**src/rtl/rom_loader_pkg.sv**
```systemverilog
// Shared types and sizes for the ROM loader and the instruction ROM it feeds.
// Stream layout: 4-byte little-endian word count, then that many little-endian words.
package rom_loader_pkg;

    typedef enum logic [2:0] {
        ST_IDLE,
        ST_LEN,
        ST_DATA,
        ST_DONE,
        ST_ERR
    } state_e;

    localparam int HDR_BYTES  = 4;
    localparam int WORD_BYTES = 4;
    localparam int ROM_DEPTH  = 1024;

endpackage

```
**src/rtl/byte_packer.sv**
```systemverilog
// Packs little-endian bytes into a 32-bit word; reused for the length header and data words.
// word_o/word_done_o are combinational so the consumer can register the word on the accepting edge.
module byte_packer
    import rom_loader_pkg::*;
(
    input  logic        clk,
    input  logic        rst_n,
    input  logic        clr_i,
    input  logic        push_i,
    input  logic [7:0]  byte_i,
    output logic [31:0] word_o,
    output logic        word_done_o
);

    localparam int CNT_W = $clog2(WORD_BYTES);

    logic [CNT_W-1:0] cnt_q, cnt_d;
    logic [31:0]      word_q, word_d;

    always_comb begin
        cnt_d  = cnt_q;
        word_d = word_q;
        if (clr_i) begin
            cnt_d  = '0;
            word_d = '0;
        end else if (push_i) begin
            // byte k of the word lands in bits [8k+7:8k]
            word_d[{cnt_q, 3'b000} +: 8] = byte_i;
            cnt_d = cnt_q + 1'b1;
        end
    end

    always_ff @(posedge clk or negedge rst_n) begin
        if (!rst_n) begin
            cnt_q  <= '0;
            word_q <= '0;
        end else begin
            cnt_q  <= cnt_d;
            word_q <= word_d;
        end
    end

    assign word_o      = word_d;
    assign word_done_o = push_i && !clr_i && (cnt_q == CNT_W'(WORD_BYTES - 1));

endmodule

```
**src/rtl/rom_loader.sv**
```systemverilog
// Receives a length-prefixed byte stream and writes it into the instruction ROM, holding the core meanwhile.
// Write issues one cycle after a word's last byte; byte_ready_o depends only on state, so one byte per cycle is sustained.
module rom_loader
    import rom_loader_pkg::*;
#(
    parameter int DEPTH   = ROM_DEPTH,
    parameter int TIMEOUT = 65535
) (
    input  logic        clk,
    input  logic        rst_n,
    input  logic        load_start_i,
    input  logic        byte_valid_i,
    input  logic [7:0]  byte_data_i,
    output logic        byte_ready_o,
    output logic        rom_we_o,
    output logic [31:0] rom_waddr_o,
    output logic [31:0] rom_wdata_o,
    output logic        hold_o,
    output logic        done_o,
    output logic        err_o
);

    localparam int IDX_W = $clog2(DEPTH) + 1;
    localparam int TMO_W = $clog2(TIMEOUT + 1);

    state_e           state_q, state_d;
    logic [IDX_W-1:0] idx_q, idx_d;
    logic [31:0]      n_q, n_d;
    logic [TMO_W-1:0] tmo_q, tmo_d;
    logic             we_q, we_d;
    logic [31:0]      waddr_q, waddr_d;
    logic [31:0]      wdata_q, wdata_d;
    logic             hold_q, hold_d;
    logic             done_q, done_d;
    logic             err_q, err_d;

    logic             xfer;
    logic             tmo_expire;
    logic             pk_clr;
    logic [31:0]      pk_word;
    logic             pk_done;

    assign byte_ready_o = (state_q == ST_LEN) || (state_q == ST_DATA);
    // a start in the same cycle as a byte wins: the byte is not consumed
    assign xfer         = byte_valid_i && byte_ready_o && !load_start_i;
    assign tmo_expire   = byte_ready_o && !xfer && (tmo_q == TMO_W'(TIMEOUT - 1));
    assign pk_clr       = load_start_i || tmo_expire;

    byte_packer u_packer (
        .clk         (clk),
        .rst_n       (rst_n),
        .clr_i       (pk_clr),
        .push_i      (xfer),
        .byte_i      (byte_data_i),
        .word_o      (pk_word),
        .word_done_o (pk_done)
    );

    always_comb begin
        state_d = state_q;
        idx_d   = idx_q;
        n_d     = n_q;
        tmo_d   = tmo_q;
        we_d    = 1'b0;
        waddr_d = waddr_q;
        wdata_d = wdata_q;
        hold_d  = hold_q;
        done_d  = done_q;
        err_d   = err_q;

        if (load_start_i) begin
            state_d = ST_LEN;
            idx_d   = '0;
            n_d     = '0;
            tmo_d   = '0;
            hold_d  = 1'b1;
            done_d  = 1'b0;
            err_d   = 1'b0;
        end else if (byte_ready_o) begin
            tmo_d = xfer ? '0 : tmo_q + 1'b1;
            if (tmo_expire) begin
                state_d = ST_ERR;
                err_d   = 1'b1;
                hold_d  = 1'b0;
            end else if (pk_done) begin
                if (state_q == ST_LEN) begin
                    n_d = pk_word;
                    if (pk_word == 32'd0 || pk_word > 32'(DEPTH)) begin
                        state_d = ST_ERR;
                        err_d   = 1'b1;
                        hold_d  = 1'b0;
                    end else begin
                        state_d = ST_DATA;
                    end
                end else begin
                    we_d    = 1'b1;
                    waddr_d = {{(30 - IDX_W){1'b0}}, idx_q, 2'b00};
                    wdata_d = pk_word;
                    idx_d   = idx_q + 1'b1;
                    if (32'(idx_q) == n_q - 32'd1) begin
                        state_d = ST_DONE;
                        done_d  = 1'b1;
                        hold_d  = 1'b0;
                    end
                end
            end
        end
    end

    always_ff @(posedge clk or negedge rst_n) begin
        if (!rst_n) begin
            state_q <= ST_IDLE;
            idx_q   <= '0;
            n_q     <= '0;
            tmo_q   <= '0;
            we_q    <= 1'b0;
            waddr_q <= '0;
            wdata_q <= '0;
            hold_q  <= 1'b0;
            done_q  <= 1'b0;
            err_q   <= 1'b0;
        end else begin
            state_q <= state_d;
            idx_q   <= idx_d;
            n_q     <= n_d;
            tmo_q   <= tmo_d;
            we_q    <= we_d;
            waddr_q <= waddr_d;
            wdata_q <= wdata_d;
            hold_q  <= hold_d;
            done_q  <= done_d;
            err_q   <= err_d;
        end
    end

    assign rom_we_o    = we_q;
    assign rom_waddr_o = waddr_q;
    assign rom_wdata_o = wdata_q;
    assign hold_o      = hold_q;
    assign done_o      = done_q;
    assign err_o       = err_q;

endmodule

```
**config.mk**
```make
export PLATFORM = ihp-sg13g2
export DESIGN_NAME = rom_loader
export DESIGN_NICKNAME = d
export VERILOG_FILES = /design/src/rtl/rom_loader_pkg.sv /design/src/rtl/byte_packer.sv /design/src/rtl/rom_loader.sv
export SDC_FILE = /design/constraint.sdc
export NUM_CORES = 1
export LEC_CHECK = 0
export ABC_AREA = 0
export BUFFER_PORTS_ARGS = -buffer_cell sg13g2_buf_4
export CORE_UTILIZATION = 45
export CTS_BUF_LIST = sg13g2_buf_16
export DETAILED_ROUTE_END_ITERATION = 12
export PLACE_DENSITY_LB_ADDON = 0.08
export SYNTH_ARGS = -nofsm -noshare
export SYNTH_HDL_FRONTEND = slang
export SYNTH_SLANG_ARGS = --single-unit
```
**constraint.sdc**
```tcl
create_clock -name clk -period 2.6 [get_ports clk]
set_input_delay 0 -clock clk [delete_from_list [all_inputs] [get_ports clk]]
set_output_delay 0 -clock clk [all_outputs]
set_load 0.005 [all_outputs]
```
==> Word-level counts from Yosys, hierarchy flattened <==
Cells that the tools add are included.
{ "op_classes": {"addsub": 5, "order_cmp": 1, "eq_ne": 8, "shifts": 2, "n_mux": 49, "bitwise_logic": 3, "n_reduce_logical": 29} }
{ "op_table": {"columns": ["cell", "count"], "rows": [
  ["$mux 32", 7],
  ["$mux 11", 5],
  ["$mux 16", 3],
  ["$bwmux 32", 1],
  ["$eq 11x32->1", 1],
  ["$gt 32x11->1 const B", 1],
  ["$logic_not 32->1", 1],
  ["$shift 8x7->32 const A", 1],
  ["$shiftx 8x7->32", 1],
  ["$sub 32x1->32 const B", 1],
  ["$mux 1", 24],
  ["$mux 3", 7],
  ["$add 16x1->16 const B", 1],
  ["$eq 16x16->1 const B", 1],
  ["$reduce_and 4->1", 4],
  ["$add 11x1->11 const B", 1],
  ["$reduce_and 5->1", 2],
  ["$reduce_bool 2->1", 5],
  ["$reduce_bool 3->1", 3],
  ["$neg 5->7", 1],
  ["$logic_and 1x1->1", 6],
  ["$mux 2", 2],
  ["$ne 2x2->1 const B", 2],
  ["$ne 4x3->1 const B", 1],
  ["other kinds (9)", 15]
]} }
{ "totals": {"register_bits": 143, "in_bits": 12, "out_inout_bits": 69, "word_cells": 109} }

==> Depth between registers and ports, before layout <==
Gate-level depths: netlist (run 1).
{ "logic_depth": {"ltp_word": 17, "ltp_mapped": 10, "depth_no_buf": 8} }

==> Modules after synthesis <==
A second synthesis (run 1) with hierarchy kept.
{ "hier_totals": {"cells_unflattened": 652, "hier_area_um2": 12526.3} }
{ "by_module_without_submodules": {"columns": ["module", "n_inst", "cells_per_inst", "area_per_inst_um2", "seq_area_each_um2"], "rows": [
  ["rom_loader", 1, 517, 9743.0, 5339.8],
  ["byte_packer", 1, 135, 2783.3, 1665.6]
]} }

==> Worst setup path before layout (run 1) <==
No wires, ideal clock.
{ "synth_timing": {"kind": "register -> register", "from": "reg n_q[0]", "to": "reg state_q[2]", "setup_time_ns": 0.138, "t_arrival_ns": 1.374, "required_ns": 2.462, "slack_ns": 1.087, "stages_incl_launch_ff": 9, "path_buffers": 1, "synth_period_minus_slack_ns": 1.513, "path_cell_list": "dfrbpq_1 -> buf_16 -> nor4_2 -> nand4_1 -> a21o_1 -> a221oi_1 -> nand3_1 -> and2_1 -> a221oi_1"} }
{ "synth_between": {"elab_chain_cells": 4} }
{ "synth_rtl": {"columns": ["element", "line", "rtl"], "rows": [
  ["start: declaration", "rom_loader.sv:28", "logic [31:0] n_q, n_d;"],
  ["start signal: assignment", "rom_loader.sv:125", "n_q <= n_d;"],
  ["$sub 32x1->32", "rom_loader.sv:100", "if (32'(idx_q) == n_q - 32'd1) begin"],
  ["$eq 11x32->1", "rom_loader.sv:100", null],
  ["$reduce_bool 4->1 (no source line)", null, null],
  ["$reduce_and 3->1 (no source line)", null, null],
  ["end signal: assignment", "rom_loader.sv:123", "state_q <= state_d;"],
  ["end: declaration", "rom_loader.sv:26", "state_e state_q, state_d;"]
]} }
No other way between the ends.
A chain may end at the register's enable or synchronous reset.

==> Worst setup path after layout (run 1) <==
{ "layout_timing": {"from": "reg tmo_q[2]", "to": "reg n_q[16]"} }
{ "layout_between": {"elab_chain_cells": 9, "elab_cells_between_ends": 15, "cone_classes": "eq/ne (2); mux (6); reduce/logical (7)"} }
{ "layout_rtl": {"columns": ["element", "line", "rtl"], "rows": [
  ["start: declaration", "rom_loader.sv:29", "logic [TMO_W-1:0] tmo_q, tmo_d;"],
  ["start signal: assignment", "rom_loader.sv:126", "tmo_q <= tmo_d;"],
  ["$eq 16x16->1", "rom_loader.sv:46", "assign tmo_expire = byte_ready_o && !xfer && (tmo_q == TMO_W'(TIMEOUT - 1));"],
  ["$logic_and 1x1->1", "rom_loader.sv:46", null],
  ["$logic_or 1x1->1", "rom_loader.sv:47", "assign pk_clr = load_start_i || tmo_expire;"],
  ["$mux 32", "byte_packer.sv:23", "if (clr_i) begin"],
  ["$mux 32", "rom_loader.sv:86", "if (state_q == ST_LEN) begin"],
  ["$mux 32", "rom_loader.sv:85", "end else if (pk_done) begin"],
  ["$mux 32", "rom_loader.sv:81", "if (tmo_expire) begin"],
  ["$mux 32", "rom_loader.sv:79", "end else if (byte_ready_o) begin"],
  ["$mux 32", "rom_loader.sv:71", "if (load_start_i) begin"],
  ["via n_d[16]", "rom_loader.sv:28", null]
]} }
The timed path passes the listed nets, and every way through them passes these cells. The select of a mux whose other input is x is not followed.

==> flow_summary.json, run 1 <==
{
  "violations": "fanout limit",
  "grt_pass1_vias": 5340,
  "muxShareOfSynthArea_pct": 11.66,
  "cp.arrival_ns": 2.03,
  "metal2_length_mm": 11.29,
  "tritoncts": "done",
  "skew_ns": 0.006229,
  "drive_above_1_share_pct": 15.60,
  "postLayoutCoreUtil_pct": 58.37,
  "grt_usage_pct": 8.017,
  "detail-route-antenna-nets": 0,
  "cts_setup_buffers": 0,
  "grt_antenna_before_repair": 0,
  "p_per_area_nw_per_um2": 450.0,
  "tightest_slew_ns": 0.4778,
  "drt-total-wl_mm": 23.22,
  "hold_start": "load_start_i",
  "postCtsHoldBufs": 11,
  "taps": 0,
  "final_common_cell": "dfrbpq_1",
  "synthSimpleGateAreaFrac_pct": 16.27,
  "startpoint": "tmo_q[2]",
  "crit_chain": "nand4_1 > or2_1 > nor4_2 > a21o_1 > buf_1 > buf_1 > a21oi_1 > mux2_1",
  "max_clock_freq_ghz": 0.5363,
  "r2r_end": "n_q[16]",
  "final_cell_mix": "dfrbpq_1, nand2_1, mux2_1",
  "nets": 781,
  "r2r_cells": 8,
  "slowest_stage": "dfrbpq_1",
  "dr_total_vias": 4940,
  "clkSinkCount": 143,
  "vias_per_cell": 6.317,
  "die_height_um": 200.5,
  "final-hold-violation-count": 0,
  "synth_compound_area_share_pct": 6.126,
  "status": "finished with violations",
  "wl_per_cell_um": 29.69,
  "wl_metal4_um": 564,
  "ios": 81,
  "firstDrtPassIters": 4,
  "clkLatencyLatePin_ns": 0.29,
  "initial_core_util_pct": 45.90,
  "synth-xor-area-share_pct": 3.888,
  "num_rows": 43,
  "syn_avg_cell_area_um2": 19.34,
  "period_share_pct": 71.71,
  "yosys.cell_types.count": 36,
  "cp.required_ns": 2.77,
  "synth_seq_area_share_pct": 56.86,
  "holdCritPathClass": "input port to register",
  "drtIter0Drc": 224,
  "grt_pass1_wl_mm": 36.49,
  "peakVddDrop_mv": 8.154,
  "p_leak_nw": 830.3,
  "cap_violations": 0,
  "drv_fanout": 1,
  "yosys_warnings": 1,
  "cts_buffer_depth": 3,
  "wl_metal3_mm": 11.36,
  "finalCriticalPeriod_ns": 1.865,
  "ys_seq_elements": 143,
  "cts_made_buffers": 49,
  "fill_cells": 1336,
  "hpwl_mm": 16.98,
  "drc": 0,
  "syn_inst": 637,
  "coreArea_um2": 26840,
  "slowest_delay_ns": 0.23,
  "cts-root-buf": "buf_16",
  "synth_comb_area_leader": "simple AND/OR/NAND/NOR gates",
  "grt_max_degree": 17,
  "hold_slack_ns": 0.2515,
  "maxUsedRoutingLayer": "Metal4",
  "grt_overflow": 0,
  "diodes": 0,
  "cts_resized": 0,
  "slew_viol_final": 0,
  "rsz0062_at_grt": "no",
  "r2r_setup_slack_ns": 0.74,
  "syn_area_um2": 12320,
  "start_kind": "register",
  "area_growth_pct": 27.16,
  "htreeDepth": 5,
  "critical_path.most_common_cell": "buf_1",
  "fin_total_pwr_mw": 7.050,
  "relSlewSlack_pct": 80.94,
  "fin_setup_tns_ns": 0,
  "dieArea_um2": 40180,
  "criticalPathCategory": "register to register",
  "r2r_start": "tmo_q[2]",
  "clkSlewWorstSetupHoldPaths_ns": 0.02,
  "routabilityCongestion": 0.5180,
  "setup_viol": 0,
  "portBuffers": 59,
  "worstPathMaxFanout": 8,
  "endpoint": "n_q[16]",
  "fp.dieW_um": 200.5,
  "crit_path_end_kind": "register"
}
==> power breakdown <==
part | switching [mW] | internal (mW)
Clock | 0.943 | 2.74
Combinational | 0.177 | 0.127
Sequential | 0.0254 | 3.03
==> layout make-up <==
type                       instances  area [um2]  area share (%)
timing repair buffer             120        1401           8.941
multi-input combinational        411        4676           29.85
tie                               21       152.4          0.9729
inverter                          23       127.0          0.8107
clock inverter                    15       81.65          0.5212
sequential                       143        7005           44.72
clock buffer                      49        2223           14.19
==> worst max-delay path: cells and delay by family, from the launching register on <==
kind                   cells  cell delay [ns]
buffers and inverters      2             0.41
AOI/OAI and AO/OA          2             0.34
DFF                        1             0.23
muxes                      1             0.14
and+or+nand+nor            3             0.62
==> cells by family after synthesis <==
kind of cell | Yosys count
AOI/OAI and AO/OA | 76
and+or+nand+nor | 223
DFF | 143
xor gates and xnor gates | 33
muxes | 79
buffers and inverters | 82
other | 1
==> registers in the layout, indices dropped and copies added, names as in the netlist <==
name	count
n_q	32
rom_wdata_o	32
u_packer.word_q	32
tmo_q	16
idx_q	11
rom_waddr_o	11
state_q	3
u_packer.cnt_q	2
done_o	1
err_o	1
hold_o	1
rom_we_o	1
==> metal layers <==
metal   global-route usage [%]  vias to the layer above
Metal4                 0.03328                        0
Metal5                       0                        -
Metal3                   13.94                       86
Metal2                   18.49                     2317
Metal1                       -                     2537
==> synthesized netlist by cell type, drive strengths merged <==
master    n  share of area (%)
buf      59                4.1
and4      2               0.24
nand3    13               0.96
and2      8               0.59
nor4     24                2.7
nand2b    7               0.56
mux2     79                 12
xor2     14                1.6
xnor2    19                2.2
nand4     8               0.71
a21o      7               0.72
or2       4               0.29
nor3     18                1.5
inv      23                1.0
o21ai    16                1.2
a221oi    6               0.71
a21oi    43                3.2
tielo     1              0.059
a22oi     4               0.35
and3      2               0.21
nor2b     2               0.15
or3       2               0.21
nor2     40                2.4
or4       2               0.24
nand3b    6               0.62
nand2    85                5.0
dfrbpq  143                 57
==> worst min path at each step <==
| stage | endpoint | slack, ns | cells past startpoint |
|---|---|---|---|
| after floorplan | done_o | 0.1 | 0 |
| after global placement | state_q[2] | 0.18 | 2 |
| after detailed placement | state_q[2] | 0.18 | 2 |
| after CTS | u_packer.cnt_q[1] | 0.23 | 3 |
| after global routing | u_packer.cnt_q[1] | 0.24 | 3 |
| final | state_q[2] | 0.25 | 3 |
==> stage by stage <==
stage / setup slack [ns] / instances / instance area (um2)
final: 0.7355 / 782 / 15670
after global routing: 0.5834 / 782 / 15670
after CTS: 0.7518 / 782 / 15670
after detailed placement: 0.7740 / 707 / 13180
after global placement: 0.8118 / 707 / 13180
after floorplan: 1.087 / 657 / 12460
Power figures use the tool's default switching activity.
==> inputs of run 2 (changes only) <==
==> constraint.sdc (replaced) <==
create_clock -name clk -period 1.6 [get_ports clk]
set_input_delay 0 -clock clk [delete_from_list [all_inputs] [get_ports clk]]
set_output_delay 0 -clock clk [all_outputs]
set_load 0.005 [all_outputs]
==> flow_summary.json, run 2 (same netlist as run 1, synthesis figures left out) <==
{
  "r2r_end": "state_q[1]",
  "grt_antenna_before_repair": 0,
  "grt_usage_pct": 8.130,
  "slowest_delay_ns": 0.23,
  "drtIter0Drc": 276,
  "diodes": 0,
  "firstDrtPassIters": 4,
  "endpoint": "state_q[1]",
  "r2r_start": "state_q[0]",
  "cap_violations": 0,
  "drc": 0,
  "fill_cells": 1327,
  "num_rows": 43,
  "cp.required_ns": 1.77,
  "violations": "fanout limit",
  "period_share_pct": 94.53,
  "hold_slack_ns": 0.2482,
  "taps": 0,
  "grt_overflow": 0,
  "initial_core_util_pct": 45.90,
  "grt_pass1_wl_mm": 37.00,
  "clkSinkCount": 143,
  "max_clock_freq_ghz": 0.6612,
  "p_leak_nw": 807.5,
  "area_growth_pct": 30.74,
  "clkLatencyLatePin_ns": 0.29,
  "grt_pass1_vias": 5481,
  "final-hold-violation-count": 0,
  "p_per_area_nw_per_um2": 715.6,
  "status": "finished with violations",
  "cts_buffer_depth": 3,
  "rsz0062_at_grt": "yes",
  "crit_chain": "xnor2_1 > or2_2 > or3_1 > a22oi_1 > nand4_1 > o21ai_1 > and3_1",
  "cts_made_buffers": 49,
  "r2r_setup_slack_ns": 0.09,
  "detail-route-antenna-nets": 0,
  "ios": 81,
  "start_kind": "register",
  "postLayoutCoreUtil_pct": 60.01,
  "drive_above_1_share_pct": 17.74,
  "finalCriticalPeriod_ns": 1.512,
  "coreArea_um2": 26840,
  "nets": 822,
  "dp.cells": 738,
  "slew_viol_final": 0,
  "worstPathMaxFanout": 7,
  "final_common_cell": "dfrbpq_1",
  "r2r_cells": 7,
  "clkSlewWorstSetupHoldPaths_ns": 0.02,
  "hpwl_mm": 17.05,
  "fp.dieW_um": 200.5,
  "routabilityCongestion": 0.5164,
  "peakVddDrop_mv": 12.72,
  "crit_path_end_kind": "register",
  "grt_max_degree": 17,
  "slowest_stage": "or2_2",
  "final_cell_mix": "dfrbpq_1, nand2_1, mux2_1",
  "area.sequential_um2": 7011,
  "htreeDepth": 5,
  "wl_per_cell_um": 28.41,
  "skew_ns": 0.005293,
  "die_height_um": 200.5,
  "relSlewSlack_pct": 86.55,
  "multi_input_area_um2": 4716,
  "dr_total_vias": 5067,
  "portBuffers": 59,
  "criticalPathCategory": "register to register",
  "startpoint": "state_q[0]",
  "setup_viol": 0,
  "cts-root-buf": "buf_16",
  "drt-total-wl_mm": 23.38,
  "cp.arrival_ns": 1.68,
  "vias_per_cell": 6.157,
  "holdCritPathClass": "input port to register",
  "tightest_slew_ns": 0.3372,
  "finalNonFillerCells": 823,
  "dieArea_um2": 40180,
  "tritoncts": "done",
  "drv_fanout": 1
}
run 2: final cells by class:
type	instances	area share [%]
clock buffer	49	13.80
clock inverter	15	0.5069
inverter	23	0.7886
multi-input combinational	411	29.28
sequential	143	43.53
tie	21	0.9463
timing repair buffer	161	11.15
run 2: how the worst min path moves through the flow:
| stage | start | end | slack, ns | cells after the start |
|---|---|---|---|---|
| 3_5_place_dp | load_start_i | err_o | 0.17 | 2 |
| 3_3_place_gp | load_start_i | err_o | 0.17 | 2 |
| 4_1_cts | load_start_i | state_q[2] | 0.24 | 3 |
| 6_report | load_start_i | err_o | 0.25 | 3 |
| 5_1_grt | load_start_i | state_q[2] | 0.24 | 3 |
| 2_1_floorplan | rst_n | done_o | 0.1 | 0 |
run 2: what timing repair did:
action	CTS	global route
gates resized for setup	0	10
hold buffers	11	0
setup buffers	0	10
setup endpoints to repair	0	49
hold endpoints to repair	39	0
run 2: where the power goes:
group	switching [mW]	total, mW	internal [mW]
registers	0.0386	4.97	4.93
logic	0.301	0.543	0.242
clock network	1.55	6.01	4.46
run 2: through the flow:
stage / power, mW / setup slack (ns) / cell area [um2] / setup TNS (ns)
detailed placement: 5.503 / 0.01499 / 13500 / 0
CTS: 11.54 / 0.02635 / 15980 / 0
global route: 11.81 / -0.02376 / 16110 / -0.05766
finish: 11.53 / 0.08757 / 16110 / 0
floorplan: 5.310 / 0.08737 / 12460 / 0
global placement: 5.498 / 0.04555 / 13500 / 0
run 2: critical path, delay by kind of cell (launching register included):
kind / cells / cell delay (ns)
XOR/XNOR: 1 / 0.20
AND/OR/NAND/NOR: 4 / 0.74
flip-flops: 1 / 0.19
AO/OA/AOI/OAI: 2 / 0.27
run 2: per-layer routing:
layer,vias to the layer above,routed length (um),GRT usage (%)
Metal1,2625,-,-
Metal4,0,487,0.1553
Metal3,75,11430,14.01
Metal2,2367,11470,18.80
Metal5,-,0,0
==> inputs of run 3 (changes only) <==
--- a/config.mk
+++ b/config.mk
@@ -6,10 +6,11 @@
 export NUM_CORES = 1
 export LEC_CHECK = 0
 export ABC_AREA = 0
-export BUFFER_PORTS_ARGS = -buffer_cell sg13g2_buf_4
+export BUFFER_PORTS_ARGS = -buffer_cell sg13g2_buf_2
 export CORE_UTILIZATION = 45
 export CTS_BUF_LIST = sg13g2_buf_16
 export DETAILED_ROUTE_END_ITERATION = 12
+export GPL_ROUTABILITY_DRIVEN = 0
 export PLACE_DENSITY_LB_ADDON = 0.08
 export SYNTH_ARGS = -nofsm -noshare
 export SYNTH_HDL_FRONTEND = slang
==> flow_summary.json, run 3 (same netlist as run 1, synthesis figures left out) <==
{
  "status": "finished with violations",
  "violations": "fanout limit",
  "detail-route-antenna-nets": 0,
  "portBuffers": 59,
  "final_common_cell": "dfrbpq_1",
  "final_cell_mix": "dfrbpq_1, nand2_1, mux2_1",
  "tritoncts": "done",
  "place_area_um2": 13230,
  "firstDrtPassIters": 4,
  "metal2_length_mm": 11.56,
  "endpoint": "state_q[2]",
  "holdCritPathClass": "input port to register",
  "crit_buf_inv": 3,
  "r2r_end": "state_q[2]",
  "wl_metal3_mm": 11.45,
  "slowest_delay_ns": 0.36,
  "dieArea_um2": 40180,
  "finalCriticalPeriod_ns": 1.521,
  "setup_ws_ns": 0.07945,
  "clkSlewWorstSetupHoldPaths_ns": 0.02,
  "initial_core_util_pct": 45.90,
  "peakVddDrop_mv": 12.88,
  "taps": 0,
  "grt_usage_pct": 8.015,
  "design_area_um2": 15800,
  "startpoint": "load_start_i",
  "fp.dieW_um": 200.5,
  "coreArea_um2": 26840,
  "start_kind": "input port",
  "grt_pass1_vias": 5444,
  "cts-root-buf": "buf_16",
  "drt-total-wl_mm": 23.50,
  "fill_cells": 1374,
  "num_rows": 43,
  "r2r_cells": 9,
  "cap_violations": 0,
  "slew_viol_final": 0,
  "p_leak_nw": 812.6,
  "tightest_slew_ns": 0.2803,
  "critical_path.most_common_cell": "a221oi_1",
  "wl_metal4_um": 496,
  "grt_pass1_wl_mm": 36.87,
  "r2r_start": "state_q[0]",
  "area.sequential_um2": 7005,
  "hold_slack_ns": 0.1454,
  "grt_max_degree": 17,
  "vias_per_cell": 6.138,
  "postLayoutCoreUtil_pct": 58.86,
  "clkSinkCount": 143,
  "nets": 824,
  "finalNonFillerCells": 825,
  "dr_total_vias": 5064,
  "area_growth_pct": 28.22,
  "relSlewSlack_pct": 88.82,
  "clkLatencyLatePin_ns": 0.29,
  "criticalPathCategory": "input port to register",
  "max_clock_freq_ghz": 0.6577,
  "drc": 0,
  "skew_ns": 0.005140,
  "cts_made_buffers": 49,
  "drtIter0Drc": 230,
  "dp_slack_ns": 0.02293,
  "worstPathMaxFanout": 8,
  "crit_chain": "dlygate4sd3_1 > buf_2 > nand2b_2 > nor4_2 > nand3_1 > a221oi_1 > mux2_1 > buf_1 > o21ai_1 > a221oi_1",
  "cp.required_ns": 1.75,
  "dp.cells": 741,
  "drv_fanout": 1,
  "setup_viol": 0,
  "drive_above_1_share_pct": 17.58,
  "critical-path-top-delay-family": "buffers and inverters",
  "fin_setup_tns_ns": 0,
  "cts_buffer_depth": 3,
  "slowest_stage": "dlygate4sd3_1",
  "cp.arrival_ns": 1.67,
  "multi_input_area_um2": 4701,
  "hpwl_mm": 17.49,
  "crit_path_end_kind": "register",
  "grt_overflow": 0,
  "htreeDepth": 5,
  "fin_total_pwr_mw": 11.50,
  "period_share_pct": 95.03,
  "diodes": 0,
  "p_per_area_nw_per_um2": 728.2,
  "final-hold-violation-count": 0,
  "r2r_setup_slack_ns": 0.08,
  "ios": 81,
  "wl_per_cell_um": 28.49,
  "cp.depth": 10,
  "die_height_um": 200.5,
  "grt_antenna_before_repair": 0
}
==> run 3: cell count changes in the layout (fill, tap and decap cells not counted), sizes merged <==
cell         before  now
buf             199  203
dlygate4sd3      11    9
==> run 3: area by class of cell <==
cell class | count | area share (%)
multi-input combinational | 411 | 29.76
tie | 21 | 0.9648
clock buffer | 49 | 14.07
sequential | 143 | 44.35
timing repair buffer | 163 | 9.534
inverter | 23 | 0.8040
clock inverter | 15 | 0.5169
==> run 3: worst min-delay path by stage <==
stage               slack (ns)                  end      startpoint  depth (start not counted)
finish                    0.15  u_packer.word_q[27]  byte_data_i[3]                          4
global route              0.16      rom_wdata_o[24]  byte_data_i[0]                          3
CTS                       0.14      rom_wdata_o[27]  byte_data_i[3]                          3
detailed placement        0.19             tmo_q[0]    load_start_i                          2
global placement          0.19             tmo_q[0]    load_start_i                          2
floorplan                  0.1               done_o           rst_n                          0
==> run 3: repair_timing <==
item / CTS / global route
hold endpoints to repair: 13 / 0
resized for setup: 0 / 5
setup endpoints to repair: 0 / 42
hold buffers: 9 / 0
setup buffers: 0 / 11
==> run 3: report_power, final <==
group | internal, mW | switching [mW] | total [mW]
Sequential | 4.93 | 0.0361 | 4.97
Combinational | 0.230 | 0.306 | 0.536
Clock | 4.46 | 1.54 | 6.00
Total | 9.62 | 1.88 | 11.5
==> run 3: worst min-delay path, cell delays in order <==
cell and delay [ns]:
buf_2 0.08, buf_1 0.17, nand2_1 0.06, a21oi_1 0.07
==> run 3: metal layers <==
metal   global-route usage [%]  vias up  part of all wire (%)
Metal1                       -     2626                     -
Metal2                   18.54     2360                    49
Metal3                   13.88       76                    49
Metal4                 0.06656        2                   2.1
Metal5                       0        -                0.0085
